This run uses the IHP SG13G2 PDK with a modified .lib file. The gates' delay, capacitance and power values were changed, so the results differ from those of the original IHP SG13G2. The other PDK files (.lef, .gds, wire RC) are unchanged.

## config.mk

```make
export PLATFORM = ihp-sg13g2
export DESIGN_NAME = sample_window_accum
export DESIGN_NICKNAME = d
export VERILOG_FILES = /design/src/rtl/sample_window_accum_pkg.sv /design/src/rtl/sample_window_accum_sat_add.sv /design/src/rtl/sample_window_accum.sv
export SDC_FILE = /design/constraint.sdc
export NUM_CORES = 1
export LEC_CHECK = 0
export ABC_AREA = 0
export BUFFER_PORTS_ARGS = -buffer_cell sg13g2_buf_2
export CORE_MARGIN = 25
export CORE_UTILIZATION = 55
export DETAILED_ROUTE_END_ITERATION = 8
export LIB_FILES = /design/modified/sg13g2_stdcell_typ_1p20V_25C.lib
export PLACE_DENSITY = 0.74
export SLEW_MARGIN = 20
export SYNTH_ARGS = -nofsm -noshare
export SYNTH_HDL_FRONTEND = slang
export SYNTH_SLANG_ARGS = --single-unit
export TNS_END_PERCENT = 100
```

## constraint.sdc

```tcl
create_clock -name clk -period 2.49 [get_ports clk]
set_input_delay 0.249 -clock clk [delete_from_list [all_inputs] [get_ports clk]]
set_output_delay 0.249 -clock clk [all_outputs]
set_load 0.03 [all_outputs]
```

## src/rtl/sample_window_accum_pkg.sv

```systemverilog
// sample_window_accum_pkg: shared widths, legal parameter bounds and FSM state type. Rev 1.0
`default_nettype none

package sample_window_accum_pkg;

  localparam int IN_W  = 8;
  localparam int CNT_W = 8;

  localparam int WINDOW_MIN = 1;
  localparam int WINDOW_MAX = 255;
  localparam int SUM_W_MIN  = 8;
  localparam int SUM_W_MAX  = 32;

  typedef enum logic [0:0] {
    ACCUM = 1'b0,
    EMIT  = 1'b1
  } win_state_e;

endpackage

`default_nettype wire

```

## src/rtl/sample_window_accum_sat_add.sv

```systemverilog
// sat_add: SUM_W-bit adder with carry-out; saturates under SAMPLE_WINDOW_ACCUM_SATURATE_EN. Rev 1.0
`default_nettype none

module sat_add
  import sample_window_accum_pkg::*;
#(
  parameter int SUM_W = 16
) (
  input  logic [SUM_W-1:0] a,
  input  logic [SUM_W-1:0] b,
  output logic [SUM_W-1:0] sum,
  output logic             carry
);

  logic [SUM_W:0] full;

  assign full  = {1'b0, a} + {1'b0, b};
  assign carry = full[SUM_W];

`ifdef SAMPLE_WINDOW_ACCUM_SATURATE_EN
  // Once saturated, any further add also carries, so the sum stays pinned.
  assign sum = carry ? {SUM_W{1'b1}} : full[SUM_W-1:0];
`else
  assign sum = full[SUM_W-1:0];
`endif

endmodule

`default_nettype wire

```

## src/rtl/sample_window_accum.sv

```systemverilog
// sample_window_accum: sums WINDOW samples and emits each sum on a registered valid/ready port.
// Saturating add and overflow reporting enabled by SAMPLE_WINDOW_ACCUM_SATURATE_EN. Rev 1.0
`default_nettype none

module sample_window_accum
  import sample_window_accum_pkg::*;
#(
  parameter int WINDOW = 4,
  parameter int SUM_W  = 16
) (
  input  logic             clk,
  input  logic             rst_n,
  input  logic             in_valid,
  output logic             in_ready,
  input  logic [IN_W-1:0]  in_data,
  input  logic             flush,
  input  logic             clear,
  output logic             out_valid,
  input  logic             out_ready,
  output logic [SUM_W-1:0] out_sum,
  output logic [CNT_W-1:0] out_count,
  output logic             overflow
);

`ifdef SAMPLE_WINDOW_ACCUM_SATURATE_EN
  localparam logic SAT_EN = 1'b1;
`else
  localparam logic SAT_EN = 1'b0;
`endif

  generate
    if (WINDOW < WINDOW_MIN || WINDOW > WINDOW_MAX ||
        SUM_W < SUM_W_MIN || SUM_W > SUM_W_MAX) begin : g_bad_params
      $error("sample_window_accum: WINDOW or SUM_W out of legal range");
    end
  endgenerate

  win_state_e       state, state_next;
  logic [SUM_W-1:0] acc, acc_next, acc_upd, add_sum, sample_ext;
  logic [CNT_W-1:0] cnt, cnt_next, cnt_upd;
  logic             ovf, ovf_next, ovf_upd, add_carry;
  logic [SUM_W-1:0] sum_q, sum_next;
  logic [CNT_W-1:0] count_q, count_next;
  logic             ovf_q, ovf_q_next;
  logic             ready_q;
  logic             accept;

  assign sample_ext = SUM_W'(in_data);

  sat_add #(.SUM_W(SUM_W)) u_sat_add (
    .a     (acc),
    .b     (sample_ext),
    .sum   (add_sum),
    .carry (add_carry)
  );

  assign accept  = in_valid & ready_q;
  assign acc_upd = accept ? add_sum : acc;
  assign cnt_upd = accept ? cnt + CNT_W'(1) : cnt;
  assign ovf_upd = ovf | (accept & add_carry);

  always_comb begin
    state_next = state;
    acc_next   = acc;
    cnt_next   = cnt;
    ovf_next   = ovf;
    sum_next   = sum_q;
    count_next = count_q;
    ovf_q_next = ovf_q;
    if (clear) begin
      state_next = ACCUM;
      acc_next   = '0;
      cnt_next   = '0;
      ovf_next   = 1'b0;
      sum_next   = '0;
      count_next = '0;
      ovf_q_next = 1'b0;
    end else begin
      case (state)
        ACCUM: begin
          acc_next = acc_upd;
          cnt_next = cnt_upd;
          ovf_next = ovf_upd;
          // A sample accepted alongside flush belongs to the closing window.
          if ((accept && cnt_upd == CNT_W'(WINDOW)) || (flush && cnt_upd != '0)) begin
            sum_next   = acc_upd;
            count_next = cnt_upd;
            ovf_q_next = ovf_upd;
            state_next = EMIT;
          end
        end
        EMIT: begin
          if (out_ready) begin
            acc_next   = '0;
            cnt_next   = '0;
            ovf_next   = 1'b0;
            state_next = ACCUM;
          end
        end
        default: state_next = ACCUM;
      endcase
    end
  end

  always_ff @(posedge clk or negedge rst_n) begin
    if (!rst_n) begin
      state   <= ACCUM;
      acc     <= '0;
      cnt     <= '0;
      ovf     <= 1'b0;
      sum_q   <= '0;
      count_q <= '0;
      ovf_q   <= 1'b0;
      ready_q <= 1'b0;
    end else begin
      state   <= state_next;
      acc     <= acc_next;
      cnt     <= cnt_next;
      ovf     <= ovf_next;
      sum_q   <= sum_next;
      count_q <= count_next;
      ovf_q   <= ovf_q_next;
      ready_q <= (state_next == ACCUM);
    end
  end

  assign in_ready  = ready_q;
  assign out_valid = (state == EMIT);
  assign out_sum   = sum_q;
  assign out_count = count_q;
  assign overflow  = ovf_q & SAT_EN;

endmodule

`default_nettype wire

```

## ihp-sg13g2_excerpts/config.mk

```make
# Excerpt of ihp-sg13g2/config.mk
# The design's config.mk overrides what is set with ?=.
export DONT_USE_CELLS += \
sg13g2_lgcp_1 \
sg13g2_sighold \
sg13g2_slgcp_1 \
sg13g2_dfrbp_2
export IO_PLACER_V ?= Metal2
export IO_PLACER_H ?= Metal3
export CORE_MARGIN ?= 17.5
export PLACE_DENSITY ?= 0.65
export MIN_ROUTING_LAYER    ?= Metal2
export MAX_ROUTING_LAYER    ?= Metal5
```

## ihp-sg13g2_excerpts/tech.lef

```lef
# Excerpt of ihp-sg13g2/lef/sg13g2_tech.lef
LAYER Metal1
  TYPE ROUTING ;
  DIRECTION HORIZONTAL ;
  PITCH 0.42 ;
  WIDTH 0.16 ;
END Metal1
LAYER Metal2
  TYPE ROUTING ;
  DIRECTION VERTICAL ;
  PITCH 0.48 ;
  WIDTH 0.20 ;
END Metal2
LAYER Metal3
  TYPE ROUTING ;
  DIRECTION HORIZONTAL ;
  PITCH 0.42 ;
  WIDTH 0.20 ;
END Metal3
LAYER Metal4
  TYPE ROUTING ;
  DIRECTION VERTICAL ;
  PITCH 0.48 ;
  WIDTH 0.20 ;
END Metal4
LAYER Metal5
  TYPE ROUTING ;
  DIRECTION HORIZONTAL ;
  PITCH 0.42 ;
  WIDTH 0.20 ;
END Metal5
# Excerpt of ihp-sg13g2/lef/sg13g2_stdcell.lef
SITE CoreSite
  CLASS CORE ;
  SIZE 0.48 BY 3.78 ;
END CoreSite
```

## ihp-sg13g2_excerpts/setRC.tcl

```tcl
# Excerpt of ihp-sg13g2/setRC.tcl
# Resistance in kohm and capacitance in pF, per um of wire. Final timing uses extracted values instead.
set_layer_rc -layer Metal2 -resistance 2.53519E-03 -capacitance 1.69121E-04
set_layer_rc -layer Metal3 -resistance 1.54329E-03 -capacitance 1.82832E-04
set_layer_rc -layer Metal4 -resistance 6.31424E-04 -capacitance 1.66454E-04
set_layer_rc -layer Metal5 -resistance 6.84051E-04 -capacitance 8.57431E-05
set_wire_rc -signal -resistance 2.07259E-03 -capacitance 1.73072E-04
set_wire_rc -clock -resistance 2.48603E-03 -capacitance 1.44812E-04
```

## ihp-sg13g2_excerpts/modified/cells.lib

```liberty
/* modified .lib: these are not the original PDK's values */
/* Excerpt of the modified library that the flow read. Cells: for some kinds of gate, the type with
   the most total area after synthesis of run 1. It also covers part of the worst setup path after
   synthesis of run 1. Delay tables are given for some arcs of that path, cut to the rows and
   columns near its slews and loads. Where several tables fit an arc's edges, the slowest sets its
   delay; tables that set no delay on this path are left out. Further tables are examples, with
   their first few index points only. Everything else is left out. */
/* /design/modified/sg13g2_stdcell_typ_1p20V_25C.lib (modified) */
library (sg13g2_stdcell_typ_1p20V_25C) {
  delay_model : table_lookup;
  capacitive_load_unit (1,pf);
  leakage_power_unit : "1pW";
  time_unit : "1ns";
  voltage_unit : "1V";
  nom_voltage : 1.2;
  power_lut_template (POWER_7x7ds1) {
    variable_1 : input_transition_time;
    variable_2 : total_output_net_capacitance;
  }
  lu_table_template (TIMING_DELAY_7x7ds1) {
    variable_1 : input_net_transition;
    variable_2 : total_output_net_capacitance;
  }
  power_lut_template (passive_POWER_7x1ds1) {
    variable_1 : input_transition_time;
  }
  cell (sg13g2_a21o_1) {
    area : 12.7008;
    cell_leakage_power : 88.6458;
    pin (X) {
      direction : "output";
      function : "((A1*A2)+B1)";
      max_capacitance : 0.3;
      timing () {
        related_pin : "A2";
        timing_sense : positive_unate;
        timing_type : combinational;
        when : "!B1";
        cell_fall (TIMING_DELAY_7x7ds1) {
          index_1 ("0.0966, 0.174");
          index_2 ("0.001, 0.0234");
          values ( \
            "0.200342, 0.299352", \
            "0.233401, 0.334502" \
          );
        }
      }
    }
    pin (A1) {
      direction : "input";
      capacitance : 0.00320674;
      rise_capacitance : 0.00319778;
      fall_capacitance : 0.00321572;
    }
    pin (A2) {
      direction : "input";
      capacitance : 0.00331266;
      rise_capacitance : 0.00336464;
      fall_capacitance : 0.00326067;
    }
    pin (B1) {
      direction : "input";
      capacitance : 0.00310532;
      rise_capacitance : 0.00318123;
      fall_capacitance : 0.00302943;
    }
  }
  cell (sg13g2_a21o_2) {
    area : 14.5152;
    pin (X) {
      direction : "output";
      function : "((A1*A2)+B1)";
      max_capacitance : 0.6;
      timing () {
        related_pin : "A2";
        timing_sense : positive_unate;
        timing_type : combinational;
        when : "!B1";
        cell_fall (TIMING_DELAY_7x7ds1) {
          index_1 ("0.0186, 0.0966");
          index_2 ("0.001, 0.0468");
          values ( \
            "0.191043, 0.308697", \
            "0.239772, 0.357516" \
          );
        }
      }
    }
    pin (A1) {
      direction : "input";
      capacitance : 0.0034205;
      rise_capacitance : 0.00338028;
      fall_capacitance : 0.00346074;
    }
    pin (A2) {
      direction : "input";
      capacitance : 0.00341301;
      rise_capacitance : 0.00344495;
      fall_capacitance : 0.00338107;
    }
    pin (B1) {
      direction : "input";
      capacitance : 0.00324327;
      rise_capacitance : 0.00329842;
      fall_capacitance : 0.00318811;
    }
  }
  cell (sg13g2_and2_1) {
    area : 9.072;
    cell_leakage_power : 125.225;
    pin (X) {
      direction : "output";
      function : "(A*B)";
      max_capacitance : 0.3;
    }
    pin (A) {
      direction : "input";
      capacitance : 0.00239001;
      rise_capacitance : 0.00239171;
      fall_capacitance : 0.0023883;
    }
    pin (B) {
      direction : "input";
      capacitance : 0.00238395;
      rise_capacitance : 0.00243413;
      fall_capacitance : 0.00233378;
    }
  }
  cell (sg13g2_and4_1) {
    area : 14.5152;
    pin (X) {
      direction : "output";
      function : "(A*B*C*D)";
      max_capacitance : 0.3;
      timing () {
        related_pin : "D";
        timing_sense : positive_unate;
        timing_type : combinational;
        cell_rise (TIMING_DELAY_7x7ds1) {
          index_1 ("0.0966, 0.174, 0.3294");
          index_2 ("0.001, 0.0234");
          values ( \
            "0.152533, 0.228272", \
            "0.171214, 0.247904", \
            "0.199933, 0.279091" \
          );
        }
      }
    }
    pin (A) {
      direction : "input";
      capacitance : 0.00222758;
      rise_capacitance : 0.00221502;
      fall_capacitance : 0.00224015;
    }
    pin (B) {
      direction : "input";
      capacitance : 0.00234604;
      rise_capacitance : 0.00237844;
      fall_capacitance : 0.00231363;
    }
    pin (C) {
      direction : "input";
      capacitance : 0.00234172;
      rise_capacitance : 0.00238287;
      fall_capacitance : 0.00230057;
    }
    pin (D) {
      direction : "input";
      capacitance : 0.0023492;
      rise_capacitance : 0.00239923;
      fall_capacitance : 0.00229916;
    }
  }
  cell (sg13g2_buf_8) {
    area : 23.5872;
    cell_leakage_power : 429.468;
    pin (X) {
      direction : "output";
      function : "A";
      max_capacitance : 2.4;
      timing () {
        related_pin : "A";
        timing_sense : positive_unate;
        timing_type : combinational;
        cell_rise (TIMING_DELAY_7x7ds1) {
          index_1 ("0.0186, 0.0966, 0.174, 0.3294");
          index_2 ("0.001, 0.1872");
          values ( \
            "0.09051, 0.208512", \
            "0.151759, 0.271666", \
            "0.191607, 0.314695", \
            "0.249227, 0.379545" \
          );
        }
      }
    }
    pin (A) {
      direction : "input";
      capacitance : 0.00668131;
      rise_capacitance : 0.0067929;
      fall_capacitance : 0.00656972;
    }
  }
  cell (sg13g2_dfrbpq_1) {
    area : 48.9888;
    cell_leakage_power : 311.415;
    pin (Q) {
      direction : "output";
      function : "IQ";
      max_capacitance : 0.3;
      timing () {
        related_pin : "CLK";
        timing_sense : non_unate;
        timing_type : rising_edge;
        cell_rise (TIMING_DELAY_7x7ds1) {
          index_1 ("0.0186, 0.0966");
          index_2 ("0.039, 0.0648");
          values ( \
            "0.243682, 0.309803", \
            "0.278883, 0.344674" \
          );
        }
      }
    }
    pin (CLK) {
      direction : "input";
      capacitance : 0.00232653;
      rise_capacitance : 0.00249425;
      fall_capacitance : 0.00213085;
      internal_power () {
        rise_power (passive_POWER_7x1ds1) {
          index_1 ("0.0186, 0.0966");
          values ( \
            "0.013698, 0.013219" \
          );
        }
      }
    }
    pin (D) {
      direction : "input";
      capacitance : 0.00119248;
      rise_capacitance : 0.00118401;
      fall_capacitance : 0.00120096;
    }
    pin (RESET_B) {
      direction : "input";
      capacitance : 0.00427279;
      rise_capacitance : 0.00428114;
      fall_capacitance : 0.00426584;
    }
    ff (IQ,IQN) {
      clear : "RESET_B'";
      clocked_on : "CLK";
      next_state : "D";
    }
  }
  cell (sg13g2_inv_1) {
    area : 5.4432;
    cell_leakage_power : 68.0435;
    pin (Y) {
      direction : "output";
      function : "!(A)";
      max_capacitance : 0.3;
      timing () {
        related_pin : "A";
        timing_sense : negative_unate;
        timing_type : combinational;
        cell_rise (TIMING_DELAY_7x7ds1) {
          index_1 ("0.0186, 0.0966, 0.174");
          index_2 ("0.001, 0.0234, 0.039");
          values ( \
            "0.0300245, 0.123949, 0.18708", \
            "0.0581568, 0.185973, 0.251619", \
            "0.0722106, 0.235104, 0.308406" \
          );
        }
      }
    }
    pin (A) {
      direction : "input";
      capacitance : 0.0029248;
      rise_capacitance : 0.00297758;
      fall_capacitance : 0.00287202;
    }
  }
  cell (sg13g2_mux2_1) {
    area : 18.144;
    cell_leakage_power : 162.584;
    pin (X) {
      direction : "output";
      function : "(!S*A0)+(S*A1)";
      max_capacitance : 0.3;
      timing () {
        related_pin : "A0";
        timing_sense : positive_unate;
        timing_type : combinational;
        cell_rise (TIMING_DELAY_7x7ds1) {
          index_1 ("0.0186, 0.0966");
          index_2 ("0.001, 0.0234, 0.039");
          values ( \
            "0.128308, 0.243, 0.315092", \
            "0.185985, 0.301217, 0.373466" \
          );
        }
      }
    }
    pin (A0) {
      direction : "input";
      capacitance : 0.00278055;
      rise_capacitance : 0.00282301;
      fall_capacitance : 0.00273808;
    }
    pin (A1) {
      direction : "input";
      capacitance : 0.00288461;
      rise_capacitance : 0.0029269;
      fall_capacitance : 0.00284232;
    }
    pin (S) {
      direction : "input";
      capacitance : 0.00505031;
      rise_capacitance : 0.00509659;
      fall_capacitance : 0.00500403;
    }
  }
  cell (sg13g2_nand2_1) {
    area : 7.2576;
    cell_leakage_power : 54.4346;
    pin (Y) {
      direction : "output";
      function : "!(A*B)";
      max_capacitance : 0.3;
      internal_power () {
        related_pin : "B";
        rise_power (POWER_7x7ds1) {
          index_1 ("0.0186, 0.0966");
          index_2 ("0.001, 0.0234");
          values ( \
            "0.00172634, 0.00185691", \
            "0.00159133, 0.00173643" \
          );
        }
      }
    }
    pin (A) {
      direction : "input";
      capacitance : 0.00279935;
      rise_capacitance : 0.00283981;
      fall_capacitance : 0.00275889;
    }
    pin (B) {
      direction : "input";
      capacitance : 0.00288878;
      rise_capacitance : 0.00300315;
      fall_capacitance : 0.00277439;
    }
  }
  cell (sg13g2_nand4_1) {
    area : 10.8864;
    pin (Y) {
      direction : "output";
      function : "!(A*B*C*D)";
      max_capacitance : 0.3;
      timing () {
        related_pin : "C";
        timing_sense : negative_unate;
        timing_type : combinational;
        cell_fall (TIMING_DELAY_7x7ds1) {
          index_1 ("0.0186, 0.0966, 0.174");
          index_2 ("0.001, 0.0234");
          values ( \
            "0.110074, 0.357388", \
            "0.145728, 0.399072", \
            "0.170641, 0.435306" \
          );
        }
      }
    }
    pin (A) {
      direction : "input";
      capacitance : 0.0027849;
      rise_capacitance : 0.0028154;
      fall_capacitance : 0.00275439;
    }
    pin (B) {
      direction : "input";
      capacitance : 0.00292003;
      rise_capacitance : 0.00301377;
      fall_capacitance : 0.00282628;
    }
    pin (C) {
      direction : "input";
      capacitance : 0.0029382;
      rise_capacitance : 0.00304427;
      fall_capacitance : 0.00283213;
    }
    pin (D) {
      direction : "input";
      capacitance : 0.00290936;
      rise_capacitance : 0.00302763;
      fall_capacitance : 0.0027911;
    }
  }
  cell (sg13g2_nor2_1) {
    area : 7.2576;
    cell_leakage_power : 99.5082;
    pin (Y) {
      direction : "output";
      function : "!(A+B)";
      max_capacitance : 0.3;
      timing () {
        related_pin : "A";
        timing_sense : negative_unate;
        timing_type : combinational;
        cell_rise (TIMING_DELAY_7x7ds1) {
          index_1 ("0.0186, 0.0966, 0.174");
          index_2 ("0.001, 0.0234, 0.039");
          values ( \
            "0.0377531, 0.155625, 0.236426", \
            "0.0590495, 0.183636, 0.264709", \
            "0.0706212, 0.208076, 0.290183" \
          );
        }
      }
    }
    pin (A) {
      direction : "input";
      capacitance : 0.00304068;
      rise_capacitance : 0.00301218;
      fall_capacitance : 0.00306918;
    }
    pin (B) {
      direction : "input";
      capacitance : 0.00291906;
      rise_capacitance : 0.00299277;
      fall_capacitance : 0.00284534;
    }
  }
  cell (sg13g2_o21ai_1) {
    area : 9.072;
    cell_leakage_power : 120.308;
    pin (Y) {
      direction : "output";
      function : "!((A1+A2)*B1)";
      max_capacitance : 0.3;
      timing () {
        related_pin : "A1";
        timing_sense : negative_unate;
        timing_type : combinational;
        cell_rise (TIMING_DELAY_7x7ds1) {
          index_1 ("0.0186, 0.0966");
          index_2 ("0.001, 0.0234");
          values ( \
            "0.0735256, 0.24599", \
            "0.104883, 0.281635" \
          );
        }
      }
      internal_power () {
        related_pin : "B1";
        rise_power (POWER_7x7ds1) {
          index_1 ("0.0186, 0.0966, 0.174");
          index_2 ("0.001, 0.0234");
          values ( \
            "0.00255469, 0.00332939", \
            "0.00232333, 0.00297335", \
            "0.00254701, 0.00275514" \
          );
        }
      }
    }
    pin (A1) {
      direction : "input";
      capacitance : 0.00276467;
      rise_capacitance : 0.00284063;
      fall_capacitance : 0.00268871;
    }
    pin (A2) {
      direction : "input";
      capacitance : 0.00273929;
      rise_capacitance : 0.00289258;
      fall_capacitance : 0.002586;
    }
    pin (B1) {
      direction : "input";
      capacitance : 0.0026319;
      rise_capacitance : 0.00270569;
      fall_capacitance : 0.0025581;
    }
  }
  cell (sg13g2_or2_1) {
    area : 9.072;
    cell_leakage_power : 93.0649;
    pin (X) {
      direction : "output";
      function : "(A+B)";
      max_capacitance : 0.3;
      timing () {
        related_pin : "A";
        timing_sense : positive_unate;
        timing_type : combinational;
        cell_rise (TIMING_DELAY_7x7ds1) {
          index_1 ("0.0186, 0.0966");
          index_2 ("0.001, 0.0234, 0.039");
          values ( \
            "0.077786, 0.168831, 0.228768", \
            "0.129072, 0.220839, 0.280849" \
          );
        }
      }
    }
    pin (A) {
      direction : "input";
      capacitance : 0.00224656;
      rise_capacitance : 0.00223796;
      fall_capacitance : 0.00225515;
    }
    pin (B) {
      direction : "input";
      capacitance : 0.00209038;
      rise_capacitance : 0.00213755;
      fall_capacitance : 0.0020432;
    }
  }
  cell (sg13g2_tielo) {
    area : 7.2576;
    cell_leakage_power : 55.5341;
    pin (L_LO) {
      direction : "output";
      function : "0";
    }
  }
  cell (sg13g2_xnor2_1) {
    area : 14.5152;
    cell_leakage_power : 138.285;
    pin (Y) {
      direction : "output";
      function : "!(A^B)";
      max_capacitance : 0.3;
      timing () {
        related_pin : "A";
        timing_sense : non_unate;
        timing_type : combinational;
        cell_rise (TIMING_DELAY_7x7ds1) {
          index_1 ("0.0186, 0.0966");
          index_2 ("0.001, 0.0234");
          values ( \
            "0.0674512, 0.231155", \
            "0.101603, 0.271043" \
          );
        }
      }
    }
    pin (A) {
      direction : "input";
      capacitance : 0.00657749;
      rise_capacitance : 0.00661633;
      fall_capacitance : 0.00653866;
    }
    pin (B) {
      direction : "input";
      capacitance : 0.00595332;
      rise_capacitance : 0.00597824;
      fall_capacitance : 0.0059284;
    }
  }
}
```

The following results are with the modified .lib, not the original.
### Use of the excerpt's cells after synthesis of run 1

Instances and area:

| library cell | count | total area (µm²) |
|---|---|---|
| dfrbpq_1 | 50 | 2449.4 |
| o21ai_1 | 48 | 435.5 |
| nand2_1 | 43 | 312.1 |
| buf_8 | 12 | 283.0 |
| xnor2_1 | 16 | 232.2 |
| a21o_1 | 16 | 203.2 |
| nor2_1 | 23 | 166.9 |
| nand4_1 | 13 | 141.5 |
| inv_1 | 12 | 65.3 |
| and2_1 | 7 | 63.5 |
| mux2_1 | 3 | 54.4 |
| or2_1 | 4 | 36.3 |
| and4_1 | 2 | 29.0 |
| a21o_2 | 1 | 14.5 |
| tielo | 1 | 7.3 |
| types not in the excerpt (21) | 101 | 1070.4 |
| all cells | 352 | 5564.7 |

### Worst setup path after synthesis of run 1, arc by arc

OpenSTA, ideal clock, no wires.

| launch | value |
|---|---|
| kind | register -> register |
| launch clock arrival | 0.0000 ns |

Arc by arc:

| library cell | arc | transitions | slew at the input (ns) | output load (pF) | cell delay (ns) | output arrival (ns) |
|---|---|---|---|---|---|---|
| dfrbpq_1 | CLK->Q | rise->rise | 0.0000 | 0.0436 | 0.2472 | 0.2472 |
| and4_1 | D->X | rise->rise | 0.1694 | 0.0068 | 0.1899 | 0.4371 |
| buf_8 | A->X | rise->rise | 0.0495 | 0.0278 | 0.1319 | 0.5690 |
| nand4_1 | C->Y | rise->fall | 0.0464 | 0.0068 | 0.1874 | 0.7564 |
| a21o_1 | A2->X | fall->fall | 0.1614 | 0.0069 | 0.2547 | 1.0111 |
| a21o_2 | A2->X | fall->fall | 0.0617 | 0.0222 | 0.2726 | 1.2836 |
| a21oi_2 | A2->Y | fall->rise | 0.0912 | 0.0166 | 0.1889 | 1.4726 |
| buf_8 | A->X | rise->rise | 0.1494 | 0.0304 | 0.1982 | 1.6708 |
| a21o_1 | A2->X | rise->rise | 0.0558 | 0.0012 | 0.1537 | 1.8245 |

| end of the path | value |
|---|---|
| data arrival time | 1.8245 ns |
| data required time | 2.3785 ns |
| slack | 0.5540 ns |

The following results are with the modified .lib, not the original.
==> impl_table.tex, run 1 <==
\begin{tabular}{lr}
\hline
Metric & Value \\
\hline
\multicolumn{2}{l}{\textbf{Cells and area}} \\
\quad Net count reported at finish & 420 \\
\quad Share of cells above drive strength 1 & 15.4\% \\
\quad Number of diodes & 0 \\
\quad Most common cell after layout, fill and taps aside & sg13g2\_dfrbpq\_1 \\
\quad Most frequent cells in the layout & sg13g2\_dfrbpq\_1 (50), sg13g2\_o21ai\_1 (48), sg13g2\_buf\_2 (47), sg13g2\_nand2\_1 (43), sg13g2\_buf\_1 (31) \\
\quad Relative area change from synthesis to final layout & 6.33\% \\
\multicolumn{2}{l}{\textbf{GRT}} \\
\quad First-pass GRT wire length & 15900 um \\
\quad Remaining Overflow, GRT & 0 \\
\quad Total GRT Usage & 6.24\% \\
\quad Antenna violations before repair & 0 \\
\quad Via count of the first global-routing pass & 2556 \\
\quad Maximum number of pins on one net before global-route repair & 9 \\
\multicolumn{2}{l}{\textbf{Die}} \\
\quad Die ar. & 22700 um2 \\
\quad Top Ports & 41 \\
\quad Chip width & 151 um \\
\quad Effective utilization at floorplan & 56.7\% \\
\quad Area inside the core boundary & 9810 um2 \\
\quad Tapcells inserted & 0 \\
\quad Die Y & 151 um \\
\quad FP Rows & 26 \\
\multicolumn{2}{l}{\textbf{STA}} \\
\quad Setup skew after layout & 11.8 ps \\
\quad Final-report max-slew violation count & 0 \\
\quad Endpoints failing setup & 0 \\
\quad Number of max-fanout violations in the final report & 0 \\
\quad Timing-limited maximum frequency & 449 MHz \\
\quad Rel. slew slack & 85.5\% \\
\quad Final worst path period share & 89.5\% \\
\quad Total Negative Setup Slacks & 0 ps \\
\quad Worst hold slack & 82.1 ps \\
\quad Final hold vios & 0 \\
\quad Worst Tran Pin Value & 364 ps \\
\quad Unrepaired setup endpoints after global routing & false \\
\quad Final min period & 2230 ps \\
\multicolumn{2}{l}{\textbf{Clocking}} \\
\quad H-tree lvl count & 3 \\
\quad Maximum root-to-sink buffer count & 2 \\
\quad Cts bufs inserted & 9 \\
\quad Cts hold-fix bufs & 0 \\
\quad Clock sink count & 50 \\
\quad Clock transition time at the flip-flop clock pins of the worst setup and hold paths & 80 ps \\
\quad Clock tree from TritonCTS & built \\
\quad Number of buffers inserted by post-CTS setup repair & 0 \\
\quad Clock latency on the worst-skew pair & 390 ps \\
\quad Number of gates given a new drive strength after cts & 0 \\
\quad CTS Root Cell & sg13g2\_buf\_4 \\
\multicolumn{2}{l}{\textbf{Placed design}} \\
\quad Weighted congestion reported at the end of routability-driven placement & 0.459 \\
\quad Half-perimeter wire length of the detailed placement result & 7830 um \\
\quad Port Buffers & 39 \\
\multicolumn{2}{l}{\textbf{Run status}} \\
\quad Status & finished clean \\
\multicolumn{2}{l}{\textbf{Pwr}} \\
\quad Cell Pwr Density & 345 nW/um2 \\
\quad Leakage power & 241 nW \\
\quad Worst VDD drop & 4260 uV \\
\multicolumn{2}{l}{\textbf{Logic synthesis}} \\
\quad Distinct cells, synth & 36 \\
\quad Fraction of the yosys area taken by sequential cells & 44.0\% \\
\quad Area of the mapped netlist & 5560 um2 \\
\quad Number of synthesized register bits & 50 \\
\quad Warnings from Yosys & 1 \\
\quad Synth Instances & 352 \\
\quad Post-synthesis net count & 366 \\
\quad Post-Syn Area per Cell & 15.8 um2 \\
\multicolumn{2}{l}{\textbf{Drt}} \\
\quad Number of vias per cell after detailed routing & 6.29 \\
\quad DRC viols & 0 \\
\quad Metal2 wire length & 5310 um \\
\quad Routed wire length & 9930 um \\
\quad Residual antenna-violating net count after detailed routing & 0 \\
\quad Length of routed Metal4 wiring & 429 um \\
\quad Starting DRC count in detailed routing & 170 \\
\quad Metal3 wire length & 4190 um \\
\quad Final routed wire length divided by cell count & 24.2 um \\
\quad Length of the first detailed-routing pass in iterations & 4 \\
\quad Vias & 2578 \\
\multicolumn{2}{l}{\textbf{Critical path}} \\
\quad Worst Path Required & 2770 ps \\
\quad Critical Path End Type & flop \\
\quad Worst-path maximum fanout & 8 \\
\quad Launch point of the worst reg-to-reg path & cnt[0] \\
\quad Critical path start-end classification & reg -> reg \\
\quad Internal reg-to-reg setup slack & 260 ps \\
\quad Startpoint class of the critical path & flop \\
\quad R2R cell count & 7 \\
\quad Arrival time of data at the critical path endpoint & 2510 ps \\
\quad End of the worst register-to-register path & out\_sum[4] \\
\multicolumn{2}{l}{\textbf{Min path}} \\
\quad Sink of the worst hold path & out\_sum[3] \\
\quad Startpoint of the lowest-slack hold path & clear \\
\quad Min-Delay Path Class & in -> reg \\
\quad Worst hold path depth & 2 \\
\multicolumn{2}{l}{\textbf{Flow run}} \\
\quad Max-capacitance violation count & 0 \\
\hline
\end{tabular}
==> state kept, by name (all words and copies together) (netlist names) <==
name / cells
acc: 16
cnt: 8
in_ready: 1
out_count: 8
out_sum: 16
out_valid: 1
==> kinds of logic after synthesis <==
group,count (synthesis),synth area share (%)
other,1,0.130
AOI/OAI and AO/OA,91,16.5
buffers and inverters,41,8.90
and+or+nand+nor,139,22.5
DFF,50,44.0
xor gates and xnor gates,27,7.04
muxes,3,0.978
==> synthesized netlist by cell type, drive strengths merged <==
| cell type | count | area [um2] |
|---|---|---|
| and4 | 3 | 45.4 |
| dfrbpq | 50 | 2450 |
| or3 | 1 | 12.7 |
| nand3b | 4 | 50.8 |
| nor2b | 3 | 27.2 |
| a21o | 17 | 218 |
| o21ai | 48 | 435 |
| xor2 | 11 | 160 |
| a22oi | 3 | 32.5 |
| xnor2 | 16 | 232 |
| and3 | 4 | 50.8 |
| a21oi | 20 | 187 |
| and2 | 7 | 63.5 |
| nand3 | 10 | 90.7 |
| buf | 29 | 430 |
| nor2 | 24 | 178 |
| mux2 | 3 | 54.4 |
| nor3 | 12 | 109 |
| or2 | 4 | 36.3 |
| tielo | 1 | 7.26 |
| nand2 | 45 | 334 |
| nor4 | 4 | 54.4 |
| a221oi | 3 | 43.5 |
| inv | 12 | 65.3 |
| nand4 | 13 | 142 |
| or4 | 2 | 29.0 |
| nand2b | 3 | 27.2 |
==> per-stage QoR <==
stage               util [%]  cells  area, um2  power [W]  setup slack, ps
detailed placement      58.4    395       5730    0.00176              185
global route            60.3    410       5920    0.00212             44.2
finish                  60.3    410       5920    0.00204              261
floorplan                  -    352       5560    0.00170              554
global placement        58.4    395       5730    0.00175              285
CTS                     60.3    410       5920    0.00205              245
==> worst max path at each step <==
| stage | end | cells past startpoint | slack [ps] | from |
|---|---|---|---|---|
| after floorplan | out_sum[4] | 8 | 550 | in_ready |
| after global placement | out_sum[4] | 8 | 290 | in_valid |
| after detailed placement | out_sum[4] | 8 | 180 | in_valid |
| after CTS | out_sum[4] | 7 | 250 | cnt[0] |
| after global routing | out_sum[6] | 8 | 40 | cnt[0] |
| final | out_sum[4] | 7 | 260 | cnt[0] |
==> cell type report <==
class                      count  area [um2]
timing repair buffer          72         597
sequential                    50        2450
multi-input combinational    260        2610
tie                            1        7.26
inverter                      12        65.3
clock buffer                  15         185
fill                         530        3900
==> power breakdown <==
part	internal (W)	total, W	switching, W
Combinational	0.000109	0.000278	0.000169
Clock	0.000154	0.000308	0.000153
Sequential	0.00141	0.00145	0.0000390
==> layer usage <==
metal   global-route usage (%)  share of wire, %  up-vias
Metal1                       -                 -     1361
Metal5                       0                 0        -
Metal2                    16.2                53     1160
Metal4                   0.372               4.3        0
Metal3                    9.24                42       57
==> critical path, stage by stage, from the launching register on <==
cell and delay [ps]:
sg13g2_dfrbpq_1 280, sg13g2_and4_1 200, sg13g2_nand4_1 230, sg13g2_a21o_1 280, sg13g2_a21o_2 290, sg13g2_a21oi_2 300, sg13g2_buf_2 330, sg13g2_a21o_1 210
Power figures use the tool's default switching activity.
==> run 2, diff against run 1 <==
- CORE_UTILIZATION: 55 -> 50
- PLACE_DENSITY: 0.74 -> 0.71
- clock period: 2.49 -> 1.9 ns (I/O delays scaled with it)
The following results are with the modified .lib, not the original.
==> run 2 against run 1 <==
  * The flow now finishes with violations (setup timing)
  * Via count grew 8.9%
  * Maximum frequency grew 15%
  * Sequential power up 31%
  * Non-clock buffer count up 61
  * Routed wire length increased by 10%
  * Global-route usage shrank 0.056 points
  * Sequential share of layout area down 4.1 points
  * First-iteration DRC count increased by 41%
  * Critical path depth grew 2
  * Clock power grew 34%
  * Clock skew is 0.66 ps lower
  * Worst hold slack lost 42 ps
==> impl_table.tex, run 2 (same netlist as run 1, synthesis figures left out) <==
\begin{tabular}{lr}
\hline
Metric & Value \\
\hline
\multicolumn{2}{l}{\textbf{Critical path}} \\
\quad Worst-path maximum fanout & 7 \\
\quad Startpoint class of the critical path & flop \\
\quad Arrival time of data at the critical path endpoint & 2220 ps \\
\quad Critical Path End Type & flop \\
\quad Worst-path cell with the longest stage delay & sg13g2\_a21oi\_2 \\
\quad Worst Path Required & 2180 ps \\
\quad Ordered list of cells on the worst path & buf\_1 -> nor4\_1 -> a22oi\_1 -> a21o\_1 -> a21o\_2 -> a21oi\_2 -> buf\_8 -> nand2\_1 -> nand4\_1 \\
\quad Critical path start-end classification & reg -> reg \\
\quad Max incr delay on CP & 260 ps \\
\multicolumn{2}{l}{\textbf{GRT}} \\
\quad Remaining Overflow, GRT & 0 \\
\quad Via count of the first global-routing pass & 2850 \\
\quad Antenna violations before repair & 0 \\
\quad Total GRT Usage & 6.18\% \\
\quad Maximum number of pins on one net before global-route repair & 9 \\
\quad First-pass GRT wire length & 17300 um \\
\multicolumn{2}{l}{\textbf{Cells and area}} \\
\quad Most common cell after layout, fill and taps aside & sg13g2\_buf\_1 \\
\quad Post-layout util & 61.9\% \\
\quad Most frequent cells in the layout & sg13g2\_buf\_1 (72), sg13g2\_buf\_2 (60), sg13g2\_o21ai\_1 (48), sg13g2\_dfrbpq\_1 (43), sg13g2\_nand2\_1 (27) \\
\quad Number of diodes & 0 \\
\quad Net count reported at finish & 481 \\
\quad Relative area change from synthesis to final layout & 18.8\% \\
\quad Share of cells above drive strength 1 & 23.9\% \\
\multicolumn{2}{l}{\textbf{Die}} \\
\quad Top Ports & 41 \\
\quad Area inside the core boundary & 10700 um2 \\
\quad Die Y & 155 um \\
\quad Die ar. & 24200 um2 \\
\quad Effective utilization at floorplan & 52.1\% \\
\quad Chip width & 155 um \\
\quad Tapcells inserted & 0 \\
\quad FP Rows & 27 \\
\multicolumn{2}{l}{\textbf{STA}} \\
\quad Final min period & 1950 ps \\
\quad Final worst path period share & 102\% \\
\quad Worst Tran Pin Value & 347 ps \\
\quad Setup slack of the critical path after layout & -45.4 ps \\
\quad Timing-limited maximum frequency & 514 MHz \\
\quad Number of max-fanout violations in the final report & 0 \\
\quad Total Negative Setup Slacks & -192 ps \\
\quad Final-report max-slew violation count & 0 \\
\quad Final hold vios & 0 \\
\quad Unrepaired setup endpoints after global routing & true \\
\quad Endpoints failing setup & 8 \\
\quad Setup skew after layout & 11.1 ps \\
\quad Rel. slew slack & 86.2\% \\
\multicolumn{2}{l}{\textbf{Drt}} \\
\quad Residual antenna-violating net count after detailed routing & 0 \\
\quad Final routed wire length divided by cell count & 23.2 um \\
\quad Routed wire length & 11000 um \\
\quad DRC viols & 0 \\
\quad Length of the first detailed-routing pass in iterations & 4 \\
\quad Starting DRC count in detailed routing & 240 \\
\quad Vias & 2807 \\
\quad Number of vias per cell after detailed routing & 5.95 \\
\multicolumn{2}{l}{\textbf{Min path}} \\
\quad Min-Delay Path Class & in -> reg \\
\multicolumn{2}{l}{\textbf{Clocking}} \\
\quad Maximum root-to-sink buffer count & 2 \\
\quad CTS Root Cell & sg13g2\_buf\_4 \\
\quad Clock latency on the worst-skew pair & 390 ps \\
\quad Clock tree from TritonCTS & built \\
\quad Clock sink count & 50 \\
\quad Cts bufs inserted & 9 \\
\quad H-tree lvl count & 3 \\
\quad Clock transition time at the flip-flop clock pins of the worst setup and hold paths & 80 ps \\
\multicolumn{2}{l}{\textbf{Run status}} \\
\quad Status & finished with violations \\
\quad Violated checks & setup timing \\
\multicolumn{2}{l}{\textbf{Pwr}} \\
\quad Cell Pwr Density & 418 nW/um2 \\
\quad Worst VDD drop & 8010 uV \\
\quad Leakage power & 252 nW \\
\multicolumn{2}{l}{\textbf{Placed design}} \\
\quad Half-perimeter wire length of the detailed placement result & 8470 um \\
\quad Port Buffers & 39 \\
\quad Weighted congestion reported at the end of routability-driven placement & 0.494 \\
\multicolumn{2}{l}{\textbf{Flow run}} \\
\quad Max-capacitance violation count & 0 \\
\hline
\end{tabular}
[run 2: power by group]
group          switching, W  internal (W)
clock network      0.000207      0.000207
registers         0.0000405       0.00186
logic              0.000259      0.000192
[run 2: timing repair]
action / 4_1_cts / 5_1_grt
hold buffers: 0 / 1
setup buffers: 4 / 8
endpoints found under the setup margin: 17 / 35
pin swaps: 9 / 40
resized for setup: 5 / 44
hold endpoints to repair: 0 / 1
[run 2: cell type report]
| class | count | area, um2 |
|---|---|---|
| Tie cell | 1 | 7.26 |
| Fill cell | 583 | 4070 |
| Inverter | 12 | 65.3 |
| Timing Repair Buffer | 133 | 1170 |
| Multi-Input combinational cell | 260 | 2710 |
| Sequential cell | 50 | 2460 |
| Clock buffer | 16 | 192 |
[run 2: metrics by stage]
| stage | power [W] | hold slack [ps] | worst slack (ps) | std cells | instance area [um2] |
|---|---|---|---|---|---|
| after floorplan | 0.00223 | 279 | 15.9 | 352 | 5570 |
| after global placement | 0.00232 | 270 | -110 | 443 | 6100 |
| after detailed placement | 0.00234 | 273 | -177 | 443 | 6100 |
| after CTS | 0.00274 | 18.1 | -33.5 | 463 | 6330 |
| after global routing | 0.00287 | 8.55 | -208 | 472 | 6610 |
| final | 0.00276 | 40.4 | -45.4 | 472 | 6610 |
[run 2: final timing paths]
path / start / end / slack [ps] / cells after the start
max in group asynchronous: rst_n / acc[11] / 980 / 3
max: cnt[1] / out_sum[15] / -50 / 9
min in group asynchronous: rst_n / acc[12] / 90 / 1
max reg2reg: cnt[1] / out_sum[15] / -50 / 9
min reg2reg: out_sum[11] / out_sum[11] / 290 / 2
min: clear / out_sum[0] / 40 / 2
[run 2: worst max-delay path: cells and delay by family, from the launching register on]
| kind | cells | cell delay (ps) |
|---|---|---|
| compound gates | 4 | 900 |
| simple gates | 3 | 370 |
| flops | 1 | 190 |
| buf+inv | 2 | 380 |
[run 2: metal layers]
metal   GRT usage, %  routed length [um]  vias to the layer above
Metal3          10.1                4770                       60
Metal1             -                   -                     1488
Metal2          15.2                5830                     1259
Metal4        0.0570                 353                        0
Metal5             0                   0                        -
==> run 3, diff against run 2 <==
- CORE_MARGIN: 25 -> 22
The following results are with the modified .lib, not the original.
==> run 3 against run 2 <==
  * The flow still finishes with violations (setup timing)
  * Clock-buffer cell count unchanged
  * Combinational power up 11%
  * Total power rose by 1.8%
  * Sequential share of layout area down 1.5 points
  * Clock power barely moved
  * Worst setup slack worse by 42 ps
  * Largest cell class unchanged
==> impl_table.tex, run 3 (same netlist as run 1, synthesis figures left out) <==
\begin{tabular}{lr}
\hline
Metric & Value \\
\hline
\multicolumn{2}{l}{\textbf{Pwr}} \\
\quad Cell Pwr Density & 408 nW/um2 \\
\quad Overall power & 0.00281 W \\
\quad Combinational share of power & 17.8\% \\
\quad Worst VDD drop & 2980 uV \\
\quad Leakage power & 244 nW \\
\quad Seq pwr share & 67.5\% \\
\quad Proportion of total power due to net switching & 18.3\% \\
\quad Power spent charging and discharging nets & 0.000515 W \\
\quad Clk network pwr share & 14.7\% \\
\quad Internal power component & 0.00230 W \\
\multicolumn{2}{l}{\textbf{Drt}} \\
\quad Final routed wire length divided by cell count & 22.4 um \\
\quad Number of vias per cell after detailed routing & 5.87 \\
\quad Starting DRC count in detailed routing & 178 \\
\quad DRC viols & 0 \\
\quad Length of the first detailed-routing pass in iterations & 4 \\
\quad Routed wire length & 11000 um \\
\quad Vias & 2878 \\
\quad Residual antenna-violating net count after detailed routing & 0 \\
\multicolumn{2}{l}{\textbf{Critical path}} \\
\quad Startpoint class of the critical path & flop \\
\quad Ordered list of cells on the worst path & nand4\_1 -> o21ai\_1 -> buf\_2 -> a21oi\_2 -> a21o\_2 -> a21oi\_2 -> buf\_8 -> buf\_16 -> nand2\_2 -> nand4\_1 \\
\quad Internal reg-to-reg setup slack & -90 ps \\
\quad Worst-path maximum fanout & 4 \\
\quad End of the worst register-to-register path & out\_sum[15] \\
\quad Launch point of the worst reg-to-reg path & in\_ready \\
\quad Critical Path End Type & flop \\
\quad Max incr delay on CP & 250 ps \\
\quad Worst Path Required & 2180 ps \\
\quad Worst-path cell with the longest stage delay & sg13g2\_a21o\_2 \\
\quad Critical path start-end classification & reg -> reg \\
\quad R2R cell count & 10 \\
\quad Arrival time of data at the critical path endpoint & 2260 ps \\
\multicolumn{2}{l}{\textbf{Placed design}} \\
\quad Port Buffers & 39 \\
\quad Pre-CTS setup slack & -236 ps \\
\quad Half-perimeter wire length of the detailed placement result & 8170 um \\
\quad Weighted congestion reported at the end of routability-driven placement & 0.487 \\
\multicolumn{2}{l}{\textbf{Die}} \\
\quad Die Y & 149 um \\
\quad Top Ports & 41 \\
\quad Area inside the core boundary & 10700 um2 \\
\quad FP Rows & 27 \\
\quad Effective utilization at floorplan & 51.9\% \\
\quad Die ar. & 22300 um2 \\
\quad Tapcells inserted & 0 \\
\quad Chip width & 149 um \\
\multicolumn{2}{l}{\textbf{STA}} \\
\quad Worst Tran Pin Value & 361 ps \\
\quad Timing-limited maximum frequency & 503 MHz \\
\quad Unrepaired setup endpoints after global routing & true \\
\quad Number of max-fanout violations in the final report & 0 \\
\quad Final worst path period share & 105\% \\
\quad Endpoints failing setup & 21 \\
\quad Rel. slew slack & 85.6\% \\
\quad Final hold vios & 0 \\
\quad Setup skew after layout & 9.78 ps \\
\quad Setup slack of the critical path after layout & -87.2 ps \\
\quad Final min period & 1990 ps \\
\quad Final-report max-slew violation count & 0 \\
\quad Worst hold slack & 20.2 ps \\
\multicolumn{2}{l}{\textbf{Cells and area}} \\
\quad Number of diodes & 0 \\
\quad Share of cells above drive strength 1 & 24.3\% \\
\quad Footprint of the flip-flops and latches & 2470 um2 \\
\quad Area of combinational cells with multiple inputs & 2730 um2 \\
\quad Relative area change from synthesis to final layout & 24.0\% \\
\quad Most common cell after layout, fill and taps aside & sg13g2\_buf\_1 \\
\quad Most frequent cells in the layout & sg13g2\_buf\_1 (89), sg13g2\_buf\_2 (59), sg13g2\_o21ai\_1 (48), sg13g2\_dfrbpq\_1 (41), sg13g2\_nand2\_1 (27) \\
\quad Net count reported at finish & 499 \\
\quad Final-layout fill cell count & 558 \\
\quad Post-layout util & 64.3\% \\
\multicolumn{2}{l}{\textbf{Flow run}} \\
\quad Max-capacitance violation count & 0 \\
\multicolumn{2}{l}{\textbf{GRT}} \\
\quad Remaining Overflow, GRT & 0 \\
\quad Via count of the first global-routing pass & 2759 \\
\quad Antenna violations before repair & 0 \\
\quad Maximum number of pins on one net before global-route repair & 9 \\
\quad Total GRT Usage & 6.61\% \\
\quad First-pass GRT wire length & 17000 um \\
\multicolumn{2}{l}{\textbf{Clocking}} \\
\quad Clock latency on the worst-skew pair & 400 ps \\
\quad Cts hold-fix bufs & 0 \\
\quad Cts bufs inserted & 9 \\
\quad CTS Root Cell & sg13g2\_buf\_4 \\
\quad Clock tree from TritonCTS & built \\
\quad Maximum root-to-sink buffer count & 2 \\
\quad H-tree lvl count & 3 \\
\quad Clock sink count & 50 \\
\quad Clock transition time at the flip-flop clock pins of the worst setup and hold paths & 80 ps \\
\multicolumn{2}{l}{\textbf{Min path}} \\
\quad Min-Delay Path Class & in -> reg \\
\quad Sink of the worst hold path & out\_sum[3] \\
\quad Worst hold path depth & 2 \\
\quad Startpoint of the lowest-slack hold path & clear \\
\multicolumn{2}{l}{\textbf{Run status}} \\
\quad Status & finished with violations \\
\quad Violated checks & setup timing \\
\hline
\end{tabular}
run 3: worst max-delay path: cells and delay by family, from the launching register on:
kind,cells,cell delay (ps)
compound gates,4,730
simple gates,3,360
flops,1,200
buf+inv,3,560
run 3: per-stage QoR:
stage                     TNS, ps  std cells  instance area (um2)
after floorplan                 0        352                 5570
after global routing        -5610        490                 6900
after detailed placement    -4530        444                 6100
after global placement      -3700        444                 6100
after CTS                   -10.3        480                 6610
final                        -951        490                 6900
run 3: per-layer routing:
layer	GRT usage [%]	vias to the layer above	routed length (um)
Metal4	0.105	0	324
Metal3	9.82	63	4520
Metal5	0	-	0
Metal2	17.5	1293	6150
Metal1	-	1522	-
run 3: area by class of cell:
type                       count  share of cell area [%]
multi-input combinational    260                    39.5
sequential                    50                    35.7
timing repair buffer         151                    20.9
clock buffer                  16                    2.79
inverter                      12                   0.947
tie                            1                   0.105
run 3: what timing repair did:
item | 4_1_cts | 5_1_grt
pin swaps | 16 | 33
endpoints found under the setup margin | 23 | 36
setup buffers | 22 | 13
gates resized for setup | 32 | 34
run 3: worst max-delay path by stage:
stage / start / endpoint / slack, ps
3_5_place_dp: in_valid / out_sum[6] / -240
4_1_cts: cnt[1] / out_sum[15] / -7
5_1_grt: acc[3] / out_sum[10] / -250
6_report: in_ready / out_sum[15] / -90
2_1_floorplan: cnt[0] / out_sum[4] / 20
3_3_place_gp: in_valid / out_sum[10] / -220
run 3: power groups by stage:
| stage | Sequential (W) | Clock [W] | Combinational (W) |
|---|---|---|---|
| floorplan | 0.00195 | 0 | 0.000284 |
| global placement | 0.00193 | 0 | 0.000394 |
| detailed placement | 0.00193 | 0 | 0.000408 |
| CTS | 0.00189 | 0.000426 | 0.000456 |
| global route | 0.00190 | 0.000458 | 0.000549 |
| finish | 0.00190 | 0.000413 | 0.000500 |
